===== src/rtl/mc_datapath_regs.sv =====
// Register stage of the multicycle MIPS datapath: PC, IR, MDR, A, B, ALUOut,
// the unified-memory address mux, and two free-running debug counters.
module mc_datapath_regs #(
  parameter int               WIDTH     = 32,
  parameter logic [WIDTH-1:0] RESET_PC  = 32'h0000_0000,
  parameter int               CNT_WIDTH = 32
) (
  input  logic                 clk,
  input  logic                 rst,
  input  logic                 PCWrite,
  input  logic                 Branch,
  input  logic [1:0]           PCSrc,
  input  logic                 IRWrite,
  input  logic                 lord,
  input  logic                 Zero,
  input  logic [WIDTH-1:0]     ALUResult,
  input  logic [WIDTH-1:0]     ReadData,
  input  logic [WIDTH-1:0]     RD1,
  input  logic [WIDTH-1:0]     RD2,
  output logic [WIDTH-1:0]     PC,
  output logic [WIDTH-1:0]     Adr,
  output logic [WIDTH-1:0]     Instr,
  output logic [WIDTH-1:0]     Data,
  output logic [WIDTH-1:0]     A,
  output logic [WIDTH-1:0]     B,
  output logic [WIDTH-1:0]     ALUOut,
  output logic [CNT_WIDTH-1:0] CycleCount,
  output logic [CNT_WIDTH-1:0] InstrCount,
  output logic                 PCSrcErr
);

  logic             pc_en;
  logic [WIDTH-1:0] jump_target;

  assign pc_en       = PCWrite | (Branch & Zero);
  assign jump_target = {PC[WIDTH-1:WIDTH-4], Instr[WIDTH-7:0], 2'b00};
  assign Adr         = lord ? ALUOut : PC;

  // Reserved select 11 leaves PC alone and latches the sticky error flag.
  always_ff @(posedge clk) begin
    if (rst) begin
      PC       <= RESET_PC;
      PCSrcErr <= 1'b0;
    end else if (pc_en) begin
      case (PCSrc)
        2'b00: PC <= ALUResult;
        2'b01: PC <= ALUOut;
        2'b10: PC <= jump_target;
        2'b11: PCSrcErr <= 1'b1;
      endcase
    end
  end

  always_ff @(posedge clk) begin
    if (rst) begin
      Instr  <= '0;
      Data   <= '0;
      A      <= '0;
      B      <= '0;
      ALUOut <= '0;
    end else begin
      if (IRWrite) Instr <= ReadData;
      Data   <= ReadData;
      A      <= RD1;
      B      <= RD2;
      ALUOut <= ALUResult;
    end
  end

  always_ff @(posedge clk) begin
    if (rst) begin
      CycleCount <= '0;
      InstrCount <= '0;
    end else begin
      CycleCount <= CycleCount + 1'b1;
      if (IRWrite) InstrCount <= InstrCount + 1'b1;
    end
  end

endmodule


===== config.mk =====
export PLATFORM = ihp-sg13g2
export DESIGN_NAME = mc_datapath_regs
export DESIGN_NICKNAME = d
export VERILOG_FILES = /design/src/rtl/mc_datapath_regs.sv
export SDC_FILE = /design/constraint.sdc
export NUM_CORES = 1
export LEC_CHECK = 0
export ABC_CLOCK_PERIOD_IN_PS = 3500
export BUFFER_PORTS_ARGS = -buffer_cell sg13g2_buf_2
export CORE_UTILIZATION = 38
export DETAILED_ROUTE_END_ITERATION = 10
export PLACE_DENSITY_LB_ADDON = 0.1
export REMOVE_ABC_BUFFERS = 1
export SETUP_SLACK_MARGIN = 0.3
export SLEW_MARGIN = 40
export SYNTH_ARGS = -nofsm -noshare
export SYNTH_HDL_FRONTEND = slang
export SYNTH_SLANG_ARGS = --single-unit

===== constraint.sdc =====
create_clock -name clk -period 3.5 [get_ports clk]
set_input_delay 0.175 -clock clk [delete_from_list [all_inputs] [get_ports clk]]
set_output_delay 0.175 -clock clk [all_outputs]
set_load 0.05 [all_outputs]

===== ihp-sg13g2_excerpts/config.mk =====
# Excerpt of ihp-sg13g2/config.mk
# A value set with ?= is a default, which the design's own settings replace.
export DONT_USE_CELLS += \
sg13g2_lgcp_1 \
sg13g2_sighold \
sg13g2_slgcp_1 \
sg13g2_dfrbp_2
export IO_PLACER_V ?= Metal2
export IO_PLACER_H ?= Metal3
export CORE_MARGIN ?= 17.5
export PLACE_DENSITY ?= 0.65
export MIN_ROUTING_LAYER    ?= Metal2
export MAX_ROUTING_LAYER    ?= Metal5

===== ihp-sg13g2_excerpts/tech.lef =====
# Excerpt of ihp-sg13g2/lef/sg13g2_tech.lef
LAYER Metal2
  TYPE ROUTING ;
  DIRECTION VERTICAL ;
  PITCH 0.48 ;
  WIDTH 0.20 ;
END Metal2
LAYER Metal3
  TYPE ROUTING ;
  DIRECTION HORIZONTAL ;
  PITCH 0.42 ;
  WIDTH 0.20 ;
END Metal3
LAYER Metal4
  TYPE ROUTING ;
  DIRECTION VERTICAL ;
  PITCH 0.48 ;
  WIDTH 0.20 ;
END Metal4
LAYER Metal5
  TYPE ROUTING ;
  DIRECTION HORIZONTAL ;
  PITCH 0.42 ;
  WIDTH 0.20 ;
END Metal5
# Excerpt of ihp-sg13g2/lef/sg13g2_stdcell.lef
SITE CoreSite
  CLASS CORE ;
  SIZE 0.48 BY 3.78 ;
END CoreSite

===== ihp-sg13g2_excerpts/setRC.tcl =====
# Excerpt of ihp-sg13g2/setRC.tcl
# kohm/um and pF/um, for estimates until the routed wires are extracted.
set_layer_rc -layer Metal2 -resistance 2.53519E-03 -capacitance 1.69121E-04
set_layer_rc -layer Metal3 -resistance 1.54329E-03 -capacitance 1.82832E-04
set_layer_rc -layer Metal4 -resistance 6.31424E-04 -capacitance 1.66454E-04
set_layer_rc -layer Metal5 -resistance 6.84051E-04 -capacitance 8.57431E-05
set_wire_rc -signal -resistance 2.07259E-03 -capacitance 1.73072E-04
set_wire_rc -clock -resistance 2.48603E-03 -capacitance 1.44812E-04

===== ihp-sg13g2_excerpts/cells.lib =====
/* An excerpt, not the whole library; the values are those that the flow read. Cells: for some kinds
   of gate, the type with the most instances after synthesis (run 1). It also covers part of the
   worst setup path after synthesis (run 1). Some of that path's arcs have their delay table, with
   only the index points near the path's slews and loads. Where several tables fit an arc's edges,
   the slowest sets its delay; tables that set no delay on this path are left out. Everything else
   is left out. */
/* ihp-sg13g2/lib/sg13g2_stdcell_typ_1p20V_25C.lib */
library (sg13g2_stdcell_typ_1p20V_25C) {
  delay_model : table_lookup;
  capacitive_load_unit (1,pf);
  leakage_power_unit : "1pW";
  time_unit : "1ns";
  voltage_unit : "1V";
  input_threshold_pct_fall : 50;
  input_threshold_pct_rise : 50;
  nom_temperature : 25;
  nom_voltage : 1.2;
  output_threshold_pct_fall : 50;
  output_threshold_pct_rise : 50;
  slew_lower_threshold_pct_fall : 20;
  slew_lower_threshold_pct_rise : 20;
  slew_upper_threshold_pct_fall : 80;
  slew_upper_threshold_pct_rise : 80;
  operating_conditions (sg13g2_stdcell_typ_1p20V_25C) {
    process : 1;
    temperature : 25;
    voltage : 1.2;
  }
  lu_table_template (TIMING_DELAY_7x7ds1) {
    variable_1 : input_net_transition;
    variable_2 : total_output_net_capacitance;
  }
  cell (sg13g2_a21oi_1) {
    area : 9.072;
    cell_leakage_power : 114.477;
    pin (Y) {
      direction : "output";
      function : "!((A1*A2)+B1)";
      max_capacitance : 0.3;
    }
    pin (A1) {
      direction : "input";
      capacitance : 0.00301392;
    }
    pin (A2) {
      direction : "input";
      capacitance : 0.00304949;
    }
    pin (B1) {
      direction : "input";
      capacitance : 0.00287829;
    }
  }
  cell (sg13g2_buf_4) {
    area : 14.5152;
    pin (X) {
      direction : "output";
      function : "A";
      max_capacitance : 1.2;
      timing () {
        related_pin : "A";
        timing_sense : positive_unate;
        timing_type : combinational;
        cell_fall (TIMING_DELAY_7x7ds1) {
          index_1 ("0.0186, 0.0966, 0.174");
          index_2 ("0.001, 0.0936");
          values ( \
            "0.0624446, 0.126646", \
            "0.0998451, 0.165055", \
            "0.124525, 0.191821" \
          );
        }
      }
    }
    pin (A) {
      direction : "input";
      capacitance : 0.00370215;
    }
  }
  cell (sg13g2_dfrbpq_1) {
    area : 48.9888;
    cell_leakage_power : 510.516;
    pin (Q) {
      direction : "output";
      function : "IQ";
      max_capacitance : 0.3;
    }
    pin (CLK) {
      direction : "input";
      capacitance : 0.00276968;
    }
    pin (D) {
      direction : "input";
      capacitance : 0.00141962;
    }
    pin (RESET_B) {
      direction : "input";
      capacitance : 0.00508666;
    }
    ff (IQ,IQN) {
      clear : "RESET_B'";
      clocked_on : "CLK";
      next_state : "D";
    }
  }
  cell (sg13g2_nand2_1) {
    area : 7.2576;
    cell_leakage_power : 81.2456;
    pin (Y) {
      direction : "output";
      function : "!(A*B)";
      max_capacitance : 0.3;
    }
    pin (A) {
      direction : "input";
      capacitance : 0.00288593;
    }
    pin (B) {
      direction : "input";
      capacitance : 0.00297812;
    }
  }
  cell (sg13g2_nand4_1) {
    area : 10.8864;
    pin (Y) {
      direction : "output";
      function : "!(A*B*C*D)";
      max_capacitance : 0.3;
      timing () {
        related_pin : "B";
        timing_sense : negative_unate;
        timing_type : combinational;
        cell_fall (TIMING_DELAY_7x7ds1) {
          index_1 ("0.0966, 0.174, 0.3294");
          index_2 ("0.001, 0.0234");
          values ( \
            "0.0971045, 0.281225", \
            "0.115536, 0.311595", \
            "0.142168, 0.366828" \
          );
        }
      }
    }
    pin (A) {
      direction : "input";
      capacitance : 0.00287103;
    }
    pin (B) {
      direction : "input";
      capacitance : 0.00301034;
    }
    pin (C) {
      direction : "input";
      capacitance : 0.00302907;
    }
    pin (D) {
      direction : "input";
      capacitance : 0.00299934;
    }
  }
  cell (sg13g2_nor2b_1) {
    area : 9.072;
    cell_leakage_power : 130.258;
    pin (Y) {
      direction : "output";
      function : "!(A+!B_N)";
      max_capacitance : 0.3;
    }
    pin (A) {
      direction : "input";
      capacitance : 0.00292348;
    }
    pin (B_N) {
      direction : "input";
      capacitance : 0.00226593;
    }
  }
  cell (sg13g2_nor3_2) {
    area : 16.3296;
    pin (Y) {
      direction : "output";
      function : "!(A+B+C)";
      max_capacitance : 0.6;
      timing () {
        related_pin : "A";
        timing_sense : negative_unate;
        timing_type : combinational;
        cell_rise (TIMING_DELAY_7x7ds1) {
          index_1 ("0.0186, 0.0966");
          index_2 ("0.001, 0.0468, 0.078");
          values ( \
            "0.0698204, 0.274513, 0.411829", \
            "0.0948904, 0.301871, 0.439684" \
          );
        }
      }
    }
    pin (A) {
      direction : "input";
      capacitance : 0.00575969;
    }
    pin (B) {
      direction : "input";
      capacitance : 0.0057518;
    }
    pin (C) {
      direction : "input";
      capacitance : 0.00557185;
    }
  }
  cell (sg13g2_xor2_1) {
    area : 14.5152;
    pin (X) {
      direction : "output";
      function : "(A^B)";
      max_capacitance : 0.3;
      timing () {
        related_pin : "B";
        timing_sense : positive_unate;
        timing_type : combinational;
        when : "!A";
        cell_fall (TIMING_DELAY_7x7ds1) {
          index_1 ("0.0186, 0.0966, 0.174");
          index_2 ("0.001, 0.0234");
          values ( \
            "0.0809645, 0.141876", \
            "0.112178, 0.174534", \
            "0.133433, 0.197358" \
          );
        }
      }
    }
    pin (A) {
      direction : "input";
      capacitance : 0.00574527;
    }
    pin (B) {
      direction : "input";
      capacitance : 0.00513561;
    }
  }
}

**Yosys cells after proc, flatten, opt, wreduce, memory -nomap -nowiden**

Cells that the tools add are included.

- Register bits after elaboration: 257
- Bits of input ports: 137
- Output and inout bits: 289
- Word-level logic and storage cells: 26

- $add $sub $neg: 2
- Equality and inequality tests: 3
- Mux-type cells: 2
- Bitwise operators: 3
- Reduce and logical (&&, ||, !) cells: 6

Operator list:

| operator | count |
|---|---|
| $pmux W32 S3 | 1 |
| $add A32 B1 Y32 const B | 2 |
| $mux W32 | 1 |
| $eq A2 B2 Y1 const B | 2 |
| $reduce_and A2 Y1 | 2 |
| $reduce_and A3 Y1 | 1 |
| $reduce_bool A3 Y1 | 1 |
| $eq A2 B1 Y1 const B | 1 |
| $logic_not A2 Y1 | 1 |
| $reduce_bool A2 Y1 | 1 |
| $and A1 B1 Y1 | 1 |
| $not A1 Y1 | 1 |
| $or A1 B1 Y1 | 1 |

**Depth between registers and ports, before layout**

Gate-level depths: netlist (run 1).

- Word-level depth: 3
- Mapped depth: 8
- Depth with buffers taken out: 5

**Worst setup path after synthesis (run 1)**

No wires, ideal clock.

- Path kind: flip-flop to flip-flop
- Start: reg CycleCount[1]
- End: reg CycleCount[22]
- Library setup time: 0.121 ns
- Arrival: 1.219 ns
- Data required time: 3.379 ns
- Setup slack: 2.160 ns
- Cell stages (with the launch flop): 8
- Path buffers: 2
- Period minus slack after synthesis: 1.340 ns
- Cells stage by stage: dfrbpq_1 -> nand4_1 -> buf_4 -> nor3_2 -> buf_8 -> nand3_1 -> xor2_1 -> nor2_2

- Word-level cells in the longest chain between the ends: 1

RTL lines:

| what | RTL line | text |
|---|---|---|
| start, declared | 27 | `output logic [CNT_WIDTH-1:0] CycleCount,` |
| start signal, assigned | 75 | `CycleCount <= CycleCount + 1'b1;` |
| $add A32 B1 Y32 | 75 |  |

Every way passes these cells.
A chain may end at the register's enable or synchronous reset.

**Final worst setup path (run 1)**

- Start: reg InstrCount[0]
- End: reg InstrCount[18]

- Word-level cells in the longest chain between the ends: 1

RTL lines:

| what | RTL line | text |
|---|---|---|
| start, declared | 28 | `output logic [CNT_WIDTH-1:0] InstrCount,` |
| start signal, assigned | 76 | `if (IRWrite) InstrCount <= InstrCount + 1'b1;` |
| $add A32 B1 Y32 | 76 |  |

Every way passes these cells.

**The excerpt's cells in the synthesized netlist (run 1)**

Cells by type:

| library cell | count | total area (um^2) |
|---|---|---|
| dfrbpq_1 | 257 | 12590.1 |
| nor2b_1 | 160 | 1451.5 |
| nand2_1 | 79 | 573.4 |
| a21oi_1 | 66 | 598.8 |
| xor2_1 | 48 | 696.7 |
| nand4_1 | 21 | 228.6 |
| buf_4 | 4 | 58.1 |
| nor3_2 | 2 | 32.7 |
| types not in the excerpt (24) | 370 | 3671.3 |
| all cells | 1007 | 19901.1 |

**Worst setup path after synthesis (run 1), arc by arc**

No wires, ideal clock.

- Path kind: flip-flop to flip-flop
- Launch clock arrival: 0.0000 ns

Arcs:

| library cell | timing arc | edges | slew at the input (ns) | load capacitance (pF) | cell delay (ns) |
|---|---|---|---|---|---|
| dfrbpq_1 | CLK->Q | rise->rise | 0.0000 | 0.0644 | 0.3267 |
| nand4_1 | B->Y | rise->fall | 0.2675 | 0.0036 | 0.1558 |
| buf_4 | A->X | fall->fall | 0.1170 | 0.0198 | 0.1197 |
| nor3_2 | A->Y | fall->rise | 0.0334 | 0.0305 | 0.2067 |
| buf_8 | A->X | rise->rise | 0.2318 | 0.0330 | 0.1448 |
| nand3_1 | C->Y | rise->fall | 0.0393 | 0.0050 | 0.0888 |
| xor2_1 | B->X | fall->fall | 0.1077 | 0.0055 | 0.1277 |
| nor2_2 | B->Y | fall->rise | 0.0821 | 0.0014 | 0.0492 |

- Arrival: 1.2193 ns
- Data required time: 3.3788 ns
- Setup slack: 2.1595 ns

==> flow_summary.json, run 1 <==
{
  "status": "complete, no violations",
  "cpPeakStageDelay_ps": 330,
  "grt_max_degree": 9,
  "die_height_microns": 264,
  "synth_top_cell_area_share_pct": 63.3,
  "clock_latency_ps": 310,
  "cap_violations": 0,
  "n_tap_cell": 0,
  "grt_use_total_pct": 9.06,
  "wirelength_microns": 49600,
  "slew-limit-headroom_pct": 86.5,
  "coreArea_sq_um": 51800,
  "fin_skew_ps": 9.14,
  "viasPerCell": 4.83,
  "cts_buffers": 42,
  "yosysWarnings": 1,
  "route.metal4.wl_microns": 369,
  "yosysSeqAreaShare_pct": 63.3,
  "final_nets": 1983,
  "metal2_length_microns": 25500,
  "critPathMaxFanout": 7,
  "leakagePower_nw": 1620,
  "holdCritStartpoint": "ALUResult[10]",
  "avgSynthCellArea_sq_um": 19.8,
  "reg2reg_from": "InstrCount[0]",
  "top_layer": "Metal4",
  "via_count": 8942,
  "drt-pass1-iter-count": 4,
  "max-vdd-ir-drop_uv": 5090,
  "numPortBuffers": 425,
  "path_class": "flip-flop to flip-flop",
  "pin_count": 426,
  "arrival_ps": 1720,
  "min_period_ps": 1540,
  "netlist_area_sq_um": 19900,
  "gr-total-overflow": 0,
  "grt_pass1_wl_microns": 72600,
  "initial_utilization_pct": 38.4,
  "cts_tree": "done",
  "power_density_nw_per_um2": 262,
  "clk_pin_slew_ps": 30,
  "fp.dieArea_sq_um": 69600,
  "timing.hold.ws_ps": 29.5,
  "syn_inst": 1007,
  "drive_gt1_share_pct": 26.4,
  "place_area_sq_um": 25600,
  "fmaxAchievable_mhz": 649,
  "setup-tns-final_ps": 0,
  "p_total_mw": 7.66,
  "synth_area_leader_cell": "dfrbpq_1",
  "worst_setup_path_start_kind": "flip-flop",
  "ys_ff_latch": 257,
  "hpwl_microns": 39100,
  "cts_setup_buffers": 0,
  "cp-end-kind": "flip-flop",
  "synth_area_leaders": "dfrbpq_1 63%, nor2b_1 7.3%, xor2_1 3.5%, nor2_1 3.2%, mux2_1 3.1%",
  "clock-root-buffer": "buf_8",
  "area_growth_pct": 47.3,
  "rows": 60,
  "drv_fanout": 0,
  "post_synth_num_cell_types": 32,
  "post_cts_resized": 0,
  "cts_buffer_depth": 3,
  "hold_class": "primary input to flip-flop",
  "final_core_util_pct": 56.6,
  "antenna_found_initial": 0,
  "wl_per_cell_microns": 26.8,
  "setup_viol": 0,
  "antenna_left": 0,
  "rsz0062_at_grt": "no",
  "hold_violations": 0,
  "drt_iter0_drc": 351,
  "n_antenna_cell": 0,
  "critical_path_required_ps": 3680,
  "tightestPinTransition_ps": 339,
  "gp_congestion": 0.603,
  "slew_viol_final": 0,
  "drc": 0,
  "cp_top_family": "simple AND/OR/NAND/NOR gates",
  "htreeDepth": 3,
  "post-route-period-util_pct": 44.0,
  "die_w_microns": 264,
  "critPathLaunch": "InstrCount[0]",
  "crit_chain": "nand4_1, nor2_2, buf_1, buf_1, nand4_1, xor2_1, nor2_1",
  "fin_area_sq_um": 29300,
  "cts_sinks": 257,
  "cp.buffers_inverters": 2,
  "metal3WireLength_microns": 23700,
  "grt_pass1_vias": 9601,
  "cp_slowest_cell": "nand4_1"
}
-- through the flow --
step                cells  worst slack (ps)
floorplan            1189              1980
global placement     1702              1910
detailed placement   1702              1860
CTS                  1820              1950
global route         1853              1820
finish               1853              1960
-- cell usage after synthesis, drive strengths merged --
library cell  number
dfrbpq           257
nor2b            160
nor2              94
nand2             80
buf               74
a21oi             66
xor2              48
o21ai             35
mux2              34
nand2b            34
nand3             28
a22oi             27
nand4             21
xnor2             11
and2               9
and3               5
and4               5
inv                5
nor3               4
or3                4
nor4               3
a21o               1
a221oi             1
tiehi              1
-- routing by layer --
layer / up-vias / GRT usage, %
Metal1: 4962 / -
Metal2: 3922 / 20.9
Metal3: 58 / 15.7
Metal4: 0 / 0.0743
Metal5: - / 0
-- where the power goes --
group | internal, mW | total (mW) | switching (mW)
clock network | 1.88 | 2.79 | 0.910
registers | 4.10 | 4.15 | 0.0459
logic | 0.273 | 0.722 | 0.449
total | 6.26 | 7.66 | 1.40
-- placed cells by master (no fill, tap or decap), types with 21 or more instances in the layout --
| master | netlist | layout |
|---|---|---|
| dfrbpq_1 | 257 | 257 |
| a22oi_1 | 27 | 27 |
| o21ai_1 | 35 | 35 |
| nand2b_1 | 34 | 34 |
| buf_16 | 0 | 41 |
| nor2_1 | 88 | 88 |
| nor2b_1 | 160 | 160 |
| nand2_1 | 79 | 79 |
| nand4_1 | 21 | 21 |
| buf_1 | 58 | 85 |
| xor2_1 | 48 | 48 |
| a21oi_1 | 66 | 66 |
| buf_2 | 7 | 428 |
| dlygate4sd3_1 | 0 | 100 |
| tiehi | 1 | 257 |
| mux2_1 | 34 | 34 |
| nand3_1 | 28 | 28 |
-- kinds of logic after synthesis --
group | share of synthesized area [%]
other cells | 0.0365
simple gates | 19.6
flops | 63.3
compound gates | 6.21
buf+inv | 3.46
xor+xnor | 4.30
mux | 3.10
-- final timing paths --
path / to / slack, ps / cells past startpoint
setup reg to reg: InstrCount[18] / 1960 / 7
hold / removal: ALUOut[10] / 30 / 2
hold reg to reg: PCSrcErr / 290 / 2
setup / recovery: InstrCount[18] / 1960 / 7
-- layout make-up --
class                           count  area, sq um
Multi-Input combinational cell    670         6620
Clock inverter                      1         5.44
Tie cell                          257         1870
Sequential cell                   257        12600
Fill cell                        2772        22500
Inverter                            5         27.2
Clock buffer                       50         2070
Timing Repair Buffer              613         6130
-- flip-flops by register name (all words and copies together) (netlist names) --
register / count
Instr: 32
A: 32
PCSrcErr: 1
CycleCount: 32
InstrCount: 32
Data: 32
ALUOut: 32
PC: 32
B: 32
-- repair_timing --
action / 4_1_cts / 5_1_grt
endpoints found under the hold margin: 67 / 33
setup endpoints to repair: 0 / 0
hold buffers: 67 / 33
Note: power is estimated with default switching activity, not from simulation.
==> inputs of run 2 (changes only) <==
--- a/config.mk
+++ b/config.mk
@@ -5,7 +5,8 @@
 export SDC_FILE = /design/constraint.sdc
 export NUM_CORES = 1
 export LEC_CHECK = 0
-export ABC_CLOCK_PERIOD_IN_PS = 3500
+export ABC_AREA = 1
+export ABC_CLOCK_PERIOD_IN_PS = 1400
 export BUFFER_PORTS_ARGS = -buffer_cell sg13g2_buf_2
 export CORE_UTILIZATION = 38
 export DETAILED_ROUTE_END_ITERATION = 10
==> constraint.sdc (replaced) <==
create_clock -name clk -period 1.4 [get_ports clk]
set_input_delay 0.07 -clock clk [delete_from_list [all_inputs] [get_ports clk]]
set_output_delay 0.07 -clock clk [all_outputs]
set_load 0.05 [all_outputs]
==> flow_summary.json, run 2 <==
{
  "status": "finished with violations",
  "violations": "negative setup slack",
  "final_common_cell": "buf_2",
  "synth_ff_type": "dfrbpq_1",
  "drv_fanout": 0,
  "hold_violations": 0,
  "max-vdd-ir-drop_uv": 20000,
  "area_growth_pct": 63.9,
  "slew_viol_final": 0,
  "cts_sinks": 257,
  "drt-pass1-iter-count": 5,
  "r2r_cells": 23,
  "hpwl_microns": 41200,
  "grt_max_degree": 9,
  "r2r_setup_slack_ps": -840,
  "fin_area_sq_um": 31300,
  "power_density_nw_per_um2": 622,
  "crit_end": "CycleCount[11]",
  "gr-total-overflow": 0,
  "numPortBuffers": 425,
  "dp_cells": 1828,
  "fin_skew_ps": 6.78,
  "setup_slack_ps": -841,
  "die_height_microns": 259,
  "place_area_sq_um": 25700,
  "coreArea_sq_um": 49000,
  "syn_inst": 1034,
  "grt_pass1_wl_microns": 80700,
  "slew-limit-headroom_pct": 90.6,
  "path_class": "flip-flop to flip-flop",
  "via_count": 10500,
  "worstReg2RegEnd": "CycleCount[11]",
  "wirelength_microns": 55700,
  "htreeDepth": 3,
  "synth_top_cell_area_share_pct": 65.8,
  "timing.hold.ws_ps": 36.6,
  "pin_count": 426,
  "die_w_microns": 259,
  "grt_pass1_vias": 10500,
  "antenna_left": 0,
  "cts_tree": "done",
  "antenna_found_initial": 1,
  "hold_depth": 4,
  "arrival_ps": 2420,
  "final_nets": 2253,
  "clk_pin_slew_ps": 30,
  "ys_ff_latch": 257,
  "clock_latency_ps": 300,
  "post-route-period-util_pct": 160,
  "yosysMostFrequentCell": "dfrbpq_1",
  "p_total_mw": 19.5,
  "netlist_area_sq_um": 19100,
  "synth_common_cells": "257 x dfrbpq_1, 140 x nor2_1, 118 x inv_1",
  "tightestPinTransition_ps": 235,
  "worst_setup_path_start_kind": "flip-flop",
  "initial_utilization_pct": 39.0,
  "mostFrequentLayoutCells": "473 x buf_2, 257 x tiehi, 255 x dfrbpq_1",
  "hold_class": "primary input to flip-flop",
  "drc": 0,
  "min_period_ps": 2240,
  "critPathLaunch": "CycleCount[1]",
  "critical_path_required_ps": 1570,
  "n_tap_cell": 0,
  "synth_area_leader_cell": "dfrbpq_1",
  "reg2reg_from": "CycleCount[1]",
  "rows": 58,
  "cts_buffers": 42,
  "final_cell_count_no_fill": 2123,
  "wl_per_cell_microns": 26.2,
  "fp.dieArea_sq_um": 67300,
  "cts_buffer_depth": 3,
  "yosysSeqAreaShare_pct": 65.8,
  "grt_use_total_pct": 10.4,
  "rsz0062_at_grt": "yes",
  "critPathMaxFanout": 3,
  "post_synth_num_cell_types": 30,
  "n_antenna_cell": 0,
  "drt_iter0_drc": 569,
  "yosysWarnings": 1,
  "fmaxAchievable_mhz": 446,
  "synth_area_leaders": "dfrbpq_1 66%, nor2_1 5.3%, nor2b_1 4.8%, a21oi_1 4.5%, inv_1 3.4%",
  "gp_congestion": 0.594,
  "clock-root-buffer": "buf_8",
  "cap_violations": 0,
  "leakagePower_nw": 1350,
  "avgSynthCellArea_sq_um": 18.5,
  "cp-end-kind": "flip-flop",
  "viasPerCell": 4.95,
  "drive_gt1_share_pct": 30.2,
  "setup_viol": 53
}
## run 2: changes by cell type after synthesis, sizes merged, moves of 43 or more
cell   change
nor2      +50
inv      +115
xor2      -47
nor2b     -56
nor3      +61
nand2     -43
## run 2: area by class of cell
class,count,area (sq um)
clock inverter,1,5.44
clock buffer,50,2070
fill,2457,17700
tie,257,1870
multi-input combinational,597,5820
sequential,257,12600
inverter,120,717
timing repair buffer,841,8270
## run 2: logic make-up (layout without fill, tap and decap cells)
kind of cell	after synthesis	after routing	share of synthesized area, %
xor+xnor	2	2	0.152
other cells	1	257	0.0379
simple gates	387	387	17.3
mux	6	6	0.569
flops	257	257	65.8
buf+inv	179	1012	5.68
compound gates	202	202	10.4
## run 2: metrics by stage
step,utilization (%),TNS (ps),setup slack [ps]
6_report,63.9,-30440,-841
5_1_grt,63.9,-38670,-1020
4_1_cts,62.8,-19630,-623
3_5_place_dp,52.5,-13720,-663
3_3_place_gp,52.5,-11870,-617
2_1_floorplan,-,-25720,-960
## run 2: worst min path at each step
stage	startpoint	to
after floorplan	rst	CycleCount[27]
after global placement	RD1[4]	A[4]
after detailed placement	RD1[31]	A[31]
after CTS	PCSrc[1]	PCSrcErr
after global routing	PCSrc[1]	PCSrcErr
final	PCSrc[1]	PCSrcErr
## run 2: timing repair
item,4_1_cts,5_1_grt
setup endpoints to repair,45,57
hold buffers,128,0
gates resized for setup,68,74
pin swaps,20,30
endpoints found under the hold margin,181,0
setup buffers,84,32
## run 2: critical path, cell delays in order (launching register included)
cell and delay [ps]:
dfrbpq_1 180, nand3_1 130, nor3_2 130, nand4_1 220, nor3_2 210, nand2_2 90
buf_1 80, buf_1 70, buf_1 70, buf_1 60, buf_2 70, buf_1 60
buf_1 70, buf_2 80, buf_2 80, buf_2 70, buf_1 60, buf_1 60
buf_1 70, buf_1 70, buf_1 70, inv_2 30, nor2_2 30, nor3_2 60
## run 2: where the power goes
part           switching (mW)  internal (mW)
sequential              0.125           10.3
clock                    2.31           4.71
combinational            1.32          0.720
## run 2: routing by layer
metal / up-vias / track usage [%] / wire length [microns]
Metal1: 5515 / - / -
Metal2: 4787 / 26.4 / 30700
Metal3: 195 / 16.4 / 23900
Metal4: 2 / 0 / 1060
Metal5: - / 0 / 14
==> inputs of run 3 (changes only) <==
--- a/config.mk
+++ b/config.mk
@@ -6,13 +6,12 @@
 export NUM_CORES = 1
 export LEC_CHECK = 0
 export ABC_AREA = 1
-export ABC_CLOCK_PERIOD_IN_PS = 1400
+export ABC_CLOCK_PERIOD_IN_PS = 2500
 export BUFFER_PORTS_ARGS = -buffer_cell sg13g2_buf_2
 export CORE_UTILIZATION = 38
 export DETAILED_ROUTE_END_ITERATION = 10
 export PLACE_DENSITY_LB_ADDON = 0.1
 export REMOVE_ABC_BUFFERS = 1
-export SETUP_SLACK_MARGIN = 0.3
 export SLEW_MARGIN = 40
 export SYNTH_ARGS = -nofsm -noshare
 export SYNTH_HDL_FRONTEND = slang
==> constraint.sdc (replaced) <==
create_clock -name clk -period 2.5 [get_ports clk]
set_input_delay 0.125 -clock clk [delete_from_list [all_inputs] [get_ports clk]]
set_output_delay 0.125 -clock clk [all_outputs]
set_load 0.05 [all_outputs]
==> flow_summary.json, run 3 (synthesis gave the netlist of run 2 again) <==
{
  "status": "complete, no violations",
  "area_growth_pct": 54.2,
  "rsz0062_at_grt": "yes",
  "final_common_cell": "buf_2",
  "clk_pin_slew_ps": 30,
  "die_w_microns": 259,
  "setup_slack_ps": 90.4,
  "slew_viol_final": 0,
  "p_total_mw": 10.9,
  "slew-limit-headroom_pct": 87.1,
  "grt_use_total_pct": 9.87,
  "via_count": 9722,
  "numPortBuffers": 425,
  "clkPwrFrac_pct": 35.9,
  "n_tap_cell": 0,
  "switchingPower_mw": 2.07,
  "pre_cts_slack_ps": -43.6,
  "hold_violations": 0,
  "drc": 0,
  "setup_viol": 0,
  "r2r_cells": 14,
  "grt_max_degree": 9,
  "switching_share_pct": 19.1,
  "hpwl_microns": 40500,
  "grt_pass1_wl_microns": 76200,
  "rows": 58,
  "initial_utilization_pct": 39.0,
  "antenna_left": 0,
  "hold_class": "primary input to flip-flop",
  "tightestPinTransition_ps": 324,
  "cts_tree": "done",
  "final_cell_count_no_fill": 1951,
  "clock_latency_ps": 300,
  "arrival_ps": 2580,
  "antenna_found_initial": 0,
  "grt_pass1_vias": 10100,
  "multi_input_area_sq_um": 5490,
  "regArea_sq_um": 12600,
  "place_area_sq_um": 25000,
  "coreArea_sq_um": 49000,
  "final_nets": 2081,
  "drv_fanout": 0,
  "cts_sinks": 257,
  "htreeDepth": 3,
  "pwr-share-seq_pct": 53.7,
  "min_period_ps": 2410,
  "gp_congestion": 0.600,
  "fmaxAchievable_mhz": 415,
  "post-route-period-util_pct": 96.4,
  "cp-end-kind": "flip-flop",
  "p_comb_share_pct": 10.4,
  "die_height_microns": 259,
  "path_class": "flip-flop to flip-flop",
  "drive_gt1_share_pct": 26.3,
  "wirelength_microns": 52200,
  "cap_violations": 0,
  "r2r_setup_slack_ps": 90,
  "clock-root-buffer": "buf_8",
  "max-vdd-ir-drop_uv": 6710,
  "pin_count": 426,
  "gr-total-overflow": 0,
  "p_int_mw": 8.79,
  "fin_skew_ps": 6.60,
  "critical_path_required_ps": 2670,
  "wl_per_cell_microns": 26.7,
  "setup-tns-final_ps": 0,
  "reg2reg_from": "InstrCount[2]",
  "viasPerCell": 4.98,
  "fp.dieArea_sq_um": 67300,
  "dp_cells": 1737,
  "fill_cells": 2505,
  "drt-pass1-iter-count": 4,
  "worst_setup_path_start_kind": "flip-flop",
  "power_density_nw_per_um2": 369,
  "fin_area_sq_um": 29500,
  "critPathLaunch": "InstrCount[2]",
  "crit_end": "InstrCount[28]",
  "hold_depth": 4,
  "critPathMaxFanout": 4,
  "leakagePower_nw": 1450,
  "worstReg2RegEnd": "InstrCount[28]",
  "n_antenna_cell": 0,
  "drt_iter0_drc": 413,
  "cts_buffers": 42,
  "cts_buffer_depth": 3,
  "mostFrequentLayoutCells": "430 x buf_2, 257 x tiehi, 251 x dfrbpq_1"
}
## run 3: changes by cell type in the layout (fill, tap and decap cells not counted), sizes merged
cell / change
buf: -172
## run 3: how the worst min path moves through the flow
stage                        start             end  slack (ps)
after floorplan                rst  CycleCount[27]         180
after global placement     RD2[22]           B[22]         280
after detailed placement   RD2[17]           B[17]         280
after CTS                 PCSrc[1]        PCSrcErr          60
after global routing      PCSrc[1]        PCSrcErr          50
final                     PCSrc[1]        PCSrcErr          90
## run 3: power groups by stage
stage / Sequential (mW) / Combinational (mW) / Clock [mW]
floorplan: 6.16 / 0.279 / 0
global placement: 5.87 / 0.984 / 0
detailed placement: 5.88 / 0.987 / 0
CTS: 5.83 / 1.12 / 3.97
global route: 5.85 / 1.20 / 4.12
finish: 5.84 / 1.12 / 3.90
## run 3: through the flow
step	util, %	hold slack (ps)
after detailed placement	51.0	279
after global placement	51.0	278
after CTS	59.5	57.1
final	60.1	91.8
after floorplan	-	178
after global routing	60.1	47.7
## run 3: area by class of cell
cell class	count	area share (%)
inverter	120	2.23
multi-input combinational	597	18.6
clock buffer	50	7.03
sequential	257	42.7
timing repair buffer	669	23.0
clock inverter	1	0.0185
tie	257	6.33
## run 3: layer usage
| layer | up-vias | global-route usage, % | routed length [microns] |
|---|---|---|---|
| Metal1 | 5169 | - | - |
| Metal2 | 4438 | 24.1 | 27900 |
| Metal3 | 115 | 16.2 | 23600 |
| Metal4 | 0 | 0.00636 | 617 |
| Metal5 | - | 0 | 0 |
## run 3: critical path, stage by stage (launching register included)
cell	delay (ps)
dfrbpq_2	190
nand3_1	150
nor3_2	170
nand4_1	200
nor3_2	130
nand4_1	210
nor3_2	150
nand4_1	200
nor3_2	170
nand4_1	160
buf_2	130
nor4_2	200
buf_1	120
nor2_1	30
nor3_1	70
## run 3: timing repair
action	in CTS	in global routing
pin swaps	0	25
setup endpoints to repair	2	14
cloned	0	0
setup buffers	0	35
hold buffers	128	0
gates resized for setup	1	17
endpoints found under the hold margin	142	0
